## src/rtl/inv_shift_rows_seq.sv

```systemverilog
// inv_shift_rows_seq: sequential AES InvShiftRows stage for the decrypt datapath.
// Accepts one state block on a valid/ready handshake, then rotates one row per
// clock (row r rotated right by r elements) and holds the result on a
// valid/ready output until the next stage takes it.
// The state is a DIMENSION x DIMENSION byte matrix in column-major order, and
// s(0,0) is the most significant byte.
// Optional build macro SHIFTROWS_FWD_EN adds a 'mode' input. With mode=1 the
// block applies forward ShiftRows (row r rotated left by r). mode is sampled
// only when a block is accepted.
module inv_shift_rows_seq #(
  parameter  int DIMENSION = 4,
  parameter  int BYTE_W    = 8,
  localparam int STATE_W   = DIMENSION * DIMENSION * BYTE_W
) (
  input  logic               clk,
  input  logic               reset,
  input  logic               in_valid,
  output logic               in_ready,
  input  logic [STATE_W-1:0] in_data,
`ifdef SHIFTROWS_FWD_EN
  input  logic               mode,
`endif
  output logic               out_valid,
  input  logic               out_ready,
  output logic [STATE_W-1:0] out_data,
  output logic               busy
);

  localparam int CNT_W = (DIMENSION > 1) ? $clog2(DIMENSION) : 1;
  localparam logic [CNT_W-1:0] LAST_ROW = CNT_W'(DIMENSION - 1);
  localparam logic [CNT_W-1:0] FIRST_ROW = CNT_W'(1);
  // A 1x1 state has nothing to rotate, so the block goes straight to DONE.
  localparam bit NO_SHIFT = (DIMENSION < 2);

  typedef enum logic [1:0] {
    IDLE  = 2'd0,
    SHIFT = 2'd1,
    DONE  = 2'd2
  } state_t;

  state_t             state_reg;
  logic [STATE_W-1:0] work_reg;
  logic [CNT_W-1:0]   row_cnt_reg;
  logic               out_valid_reg;
  logic               busy_reg;
  logic               in_ready_reg;
`ifdef SHIFTROWS_FWD_EN
  logic               mode_reg;
`endif

  // Work register with the row selected by row_cnt_reg rotated; other rows held.
  logic [STATE_W-1:0] shift_next;

  genvar gi, gc;
  generate
    for (gi = 0; gi < DIMENSION; gi++) begin : g_row
      for (gc = 0; gc < DIMENSION; gc++) begin : g_col
        // Bit position of element (gi, gc) in the packed state.
        localparam int POS = STATE_W - 1 - BYTE_W * (DIMENSION * gc + gi);
        // Inverse: out(r,c) = in(r, c-r), which is a rotate right by r.
        localparam int INV_SRC_C = (gc + DIMENSION - gi) % DIMENSION;
        localparam int INV_POS = STATE_W - 1 - BYTE_W * (DIMENSION * INV_SRC_C + gi);
        logic [BYTE_W-1:0] rot_byte;
`ifdef SHIFTROWS_FWD_EN
        // Forward: out(r,c) = in(r, c+r), which is a rotate left by r.
        localparam int FWD_SRC_C = (gc + gi) % DIMENSION;
        localparam int FWD_POS = STATE_W - 1 - BYTE_W * (DIMENSION * FWD_SRC_C + gi);
        assign rot_byte = mode_reg ? work_reg[FWD_POS -: BYTE_W]
                                   : work_reg[INV_POS -: BYTE_W];
`else
        assign rot_byte = work_reg[INV_POS -: BYTE_W];
`endif
        assign shift_next[POS -: BYTE_W] =
          (row_cnt_reg == CNT_W'(gi)) ? rot_byte : work_reg[POS -: BYTE_W];
      end
    end
  endgenerate

  // Control FSM plus datapath: load on accept, rotate one row per cycle, hold the result.
  always_ff @(posedge clk or posedge reset) begin
    if (reset) begin
      state_reg     <= IDLE;
      work_reg      <= '0;
      row_cnt_reg   <= '0;
      out_valid_reg <= 1'b0;
      busy_reg      <= 1'b0;
      in_ready_reg  <= 1'b1;
`ifdef SHIFTROWS_FWD_EN
      mode_reg      <= 1'b0;
`endif
    end else begin
      case (state_reg)
        IDLE: begin
          if (in_valid && in_ready_reg) begin
            work_reg      <= in_data;
            row_cnt_reg   <= FIRST_ROW;
            in_ready_reg  <= 1'b0;
            busy_reg      <= 1'b1;
            out_valid_reg <= NO_SHIFT;
            state_reg     <= NO_SHIFT ? DONE : SHIFT;
`ifdef SHIFTROWS_FWD_EN
            mode_reg      <= mode;
`endif
          end
        end
        SHIFT: begin
          work_reg    <= shift_next;
          row_cnt_reg <= row_cnt_reg + FIRST_ROW;
          if (row_cnt_reg == LAST_ROW) begin
            state_reg     <= DONE;
            out_valid_reg <= 1'b1;
          end
        end
        DONE: begin
          // Any in_valid seen here is ignored because in_ready_reg is still low.
          if (out_ready) begin
            state_reg     <= IDLE;
            out_valid_reg <= 1'b0;
            busy_reg      <= 1'b0;
            in_ready_reg  <= 1'b1;
          end
        end
        default: begin
          state_reg     <= IDLE;
          out_valid_reg <= 1'b0;
          busy_reg      <= 1'b0;
          in_ready_reg  <= 1'b1;
        end
      endcase
    end
  end

  assign in_ready  = in_ready_reg;
  assign out_valid = out_valid_reg;
  assign busy      = busy_reg;
  // out_data follows the work register at all times; it is meaningful only while out_valid is high.
  assign out_data  = work_reg;

endmodule
```

## config.mk

```make
export PLATFORM = ihp-sg13g2
export DESIGN_NAME = inv_shift_rows_seq
export DESIGN_NICKNAME = d
export VERILOG_FILES = /design/src/rtl/inv_shift_rows_seq.sv
export SDC_FILE = /design/constraint.sdc
export NUM_CORES = 1
export LEC_CHECK = 0
export BUFFER_PORTS_ARGS = -buffer_cell sg13g2_buf_2
export CAP_MARGIN = 20
export CORE_UTILIZATION = 40
export DETAILED_ROUTE_END_ITERATION = 12
export PLACE_DENSITY_LB_ADDON = 0.15
export SLEW_MARGIN = 10
export SYNTH_ARGS = -nofsm -noshare
export SYNTH_HDL_FRONTEND = slang
export SYNTH_SLANG_ARGS = --single-unit
```

## constraint.sdc

```tcl
create_clock -name clk -period 2.72 [get_ports clk]
set_input_delay 0.408 -clock clk [delete_from_list [all_inputs] [get_ports clk]]
set_output_delay 0.408 -clock clk [all_outputs]
set_load 0.01 [all_outputs]
```

==> metrics <==
largest net degree at the start of global routing=17; RR Startpoint=state_reg[0]; Worst Reg-to-Reg Cells=7; Sink Count=134; CTS Buf Count=49; pwr/cell area=582 nW/um2; routed length per instance=between 20 and 30 um; commonest cells after routing, fill and taps aside=buf_2 (266), dfrbpq_1 (134), mux2_1 (96); failing checks=fanout limit; Worst Tran Pin Value=0.384 ns; CTS Hold Bufs=0; GRT Util Overall=about 8.7%; Max Clock Skew=0.00660 ns; core region area=28000 um2; Setup Fix Bufs, Post-CTS=0; post-cts gate resize count=0; Synth Register Bits=134; nature of the critical path startpoint=flip-flop; most common cell after layout, fill and taps aside=buf_2; final worst-path cycle share=60.5%; Detailed Place HPWL=22.0 mm; Skew-Pair Late Insertion Delay=0.37 ns; # diodes=0; Placer Congestion=~0.57; via count of the first global-routing pass=around 5600; total I/O pin count=263; die span in y=between 200 and 250 um; crit path time final=roughly 1.6 ns; # rows=44; Congestion Overflow GR=0; YS warnings=1; top cells by area, synth=dfrbpq_1 (57%), mux2_1 (15%), o21ai_1 (5.6%), and2_1 (5.3%), a21oi_1 (5.2%); final hold slack=0.234 ns; DRC Markers=0; Overall Power=8.89 mW; setup TNS=0 ns; CTS tree=done; Max-slew headroom=84.7%; endpoints failing setup=0; Cell Chain, Critical Path=nor2b_1 -> buf_1 -> buf_1 -> buf_1 -> and2_1 -> a21oi_1 -> o21ai_1; ratio of cells with drive above 1 in the final layout=34.9%; Cell Area, Synth=11400 um2; chip width=204 um; Post-Syn Nets=694; max incr delay on CP=0.38 ns; sequential share of the synthesized area=57.4%; unrepaired setup endpoints after global routing=no; Req. time, crit path=2.95 ns; Port Buffers=between 200 and 300; crit end category=flip-flop; status=finished, violations left; Worst path depth=7; Hold Crit Start=in_data[30]; Hold Vio Cnt, Final=0; CP max stage cell=nor2b_1; Routed Antenna Nets=0; Starting Density=40.8%; initial antenna violation count=0; syn_area_per_cell=20.3 um2; Area growth, synth to finish=33.8%; Final nets=1041; CTS clk-pin slew, worst paths=around 0.030 ns; P_leak=between 900 and 1000 nW; Final Slew Violations=0; pre-CTS setup slack=~0.92 ns; Hold WC Path Type=in -> reg; global-route wire length before repair=41.0 mm; final core utilization=54.6%; most used cell, CP=buf_1; Die ar.=41600 um2; DR vias/cell=5.54; max-fanout violation count=1; root buffer cell=buf_8; Synth Instances=562; top-area cell type share of the netlist area=about 57%; final worst setup slack=1.08 ns; Crit path buffers/inverters=3; Crit Path Max Fanout=8; crit path DAT=1.88 ns; Max Freq=608 MHz; initial drt markers=~180; delay-heaviest family, CP=buffers and inverters; DRT Pass-1 Iters=4; leading area contributor after synthesis=dfrbpq_1; Clock Tree Buf Depth=3; hold depth=2; via count=5054; drt total wl=between 20 and 30 mm; CP Class=reg -> reg; max-cap violation count=0; Critical path origin=state_reg[0]; worst vdd ir=4.15 mV; tap cells=0; Distinct cells, synth=21; H-tree depth=5; number of flip-flops in the largest register=128
[cells by family (layout without fill, tap and decap cells)]
| family | after synthesis | count (layout) | share of synthesized area (%) |
|---|---|---|---|
| xor+xnor | 1 | 1 | 0.127 |
| mux | 96 | 96 | 15.2 |
| buf+inv | 47 | 398 | 5.62 |
| flops | 134 | 134 | 57.4 |
| compound gates | 140 | 140 | 11.2 |
| simple gates | 144 | 144 | 10.4 |
[cells in the mapped netlist (all sizes together)]
cell    number
nand2b       2
nor2b        3
dfrbpq     134
nand2       69
inv          5
o21ai       70
and2        67
a21oi       66
a22oi        3
nor2         3
buf         42
xnor2        1
mux2        96
a21o         1
[final timing paths]
| check | slack (ns) | end |
|---|---|---|
| worst max-delay path | 1.08 | out_data[47] |
| min in group asynchronous | 0.29 | out_data[45] |
| max in group asynchronous | 1.69 | busy |
| worst min register to register | 0.29 | out_data[105] |
| worst min-delay path | 0.23 | out_data[30] |
| worst max register to register | 1.08 | out_data[47] |
[routing by layer]
metal	vias to the layer above	track usage, %	routed length [um]
Metal2	2269	20.5	14200
Metal4	0	0.118	227
Metal1	2745	-	-
Metal3	40	14.7	12900
Metal5	-	0	0
[worst reg2reg max path: cells and delay by family, from the launching register on]
| family | cells | stage delay (ns) |
|---|---|---|
| AOI/OAI and AO/OA | 2 | 0.13 |
| buffers and inverters | 3 | 0.63 |
| DFF | 1 | 0.25 |
| and+or+nand+nor | 2 | 0.50 |
[through the flow]
stage / instances / area (um2)
floorplan: 562 / 11400
global placement: 858 / 13800
detailed placement: 858 / 13800
CTS: 913 / 15300
global route: 913 / 15300
finish: 913 / 15300
[layout make-up]
class                   count  area (um2)
multi-input cells         381        4220
clock inverters             6        32.7
flip-flops and latches    134        6560
repair buffers            338        2940
fillers                  1517       12700
clock buffers              49        1500
inverters                   5        29.0
[report_power, final]
| part | total (mW) | internal, mW | switching (mW) |
|---|---|---|---|
| clock network | 2.46 | 1.75 | 0.712 |
| registers | 4.35 | 3.91 | 0.442 |
| logic | 2.08 | 1.08 | 1.01 |
| total | 8.89 | 6.73 | 2.16 |
No activity file was read; power rests on OpenSTA's default activity.
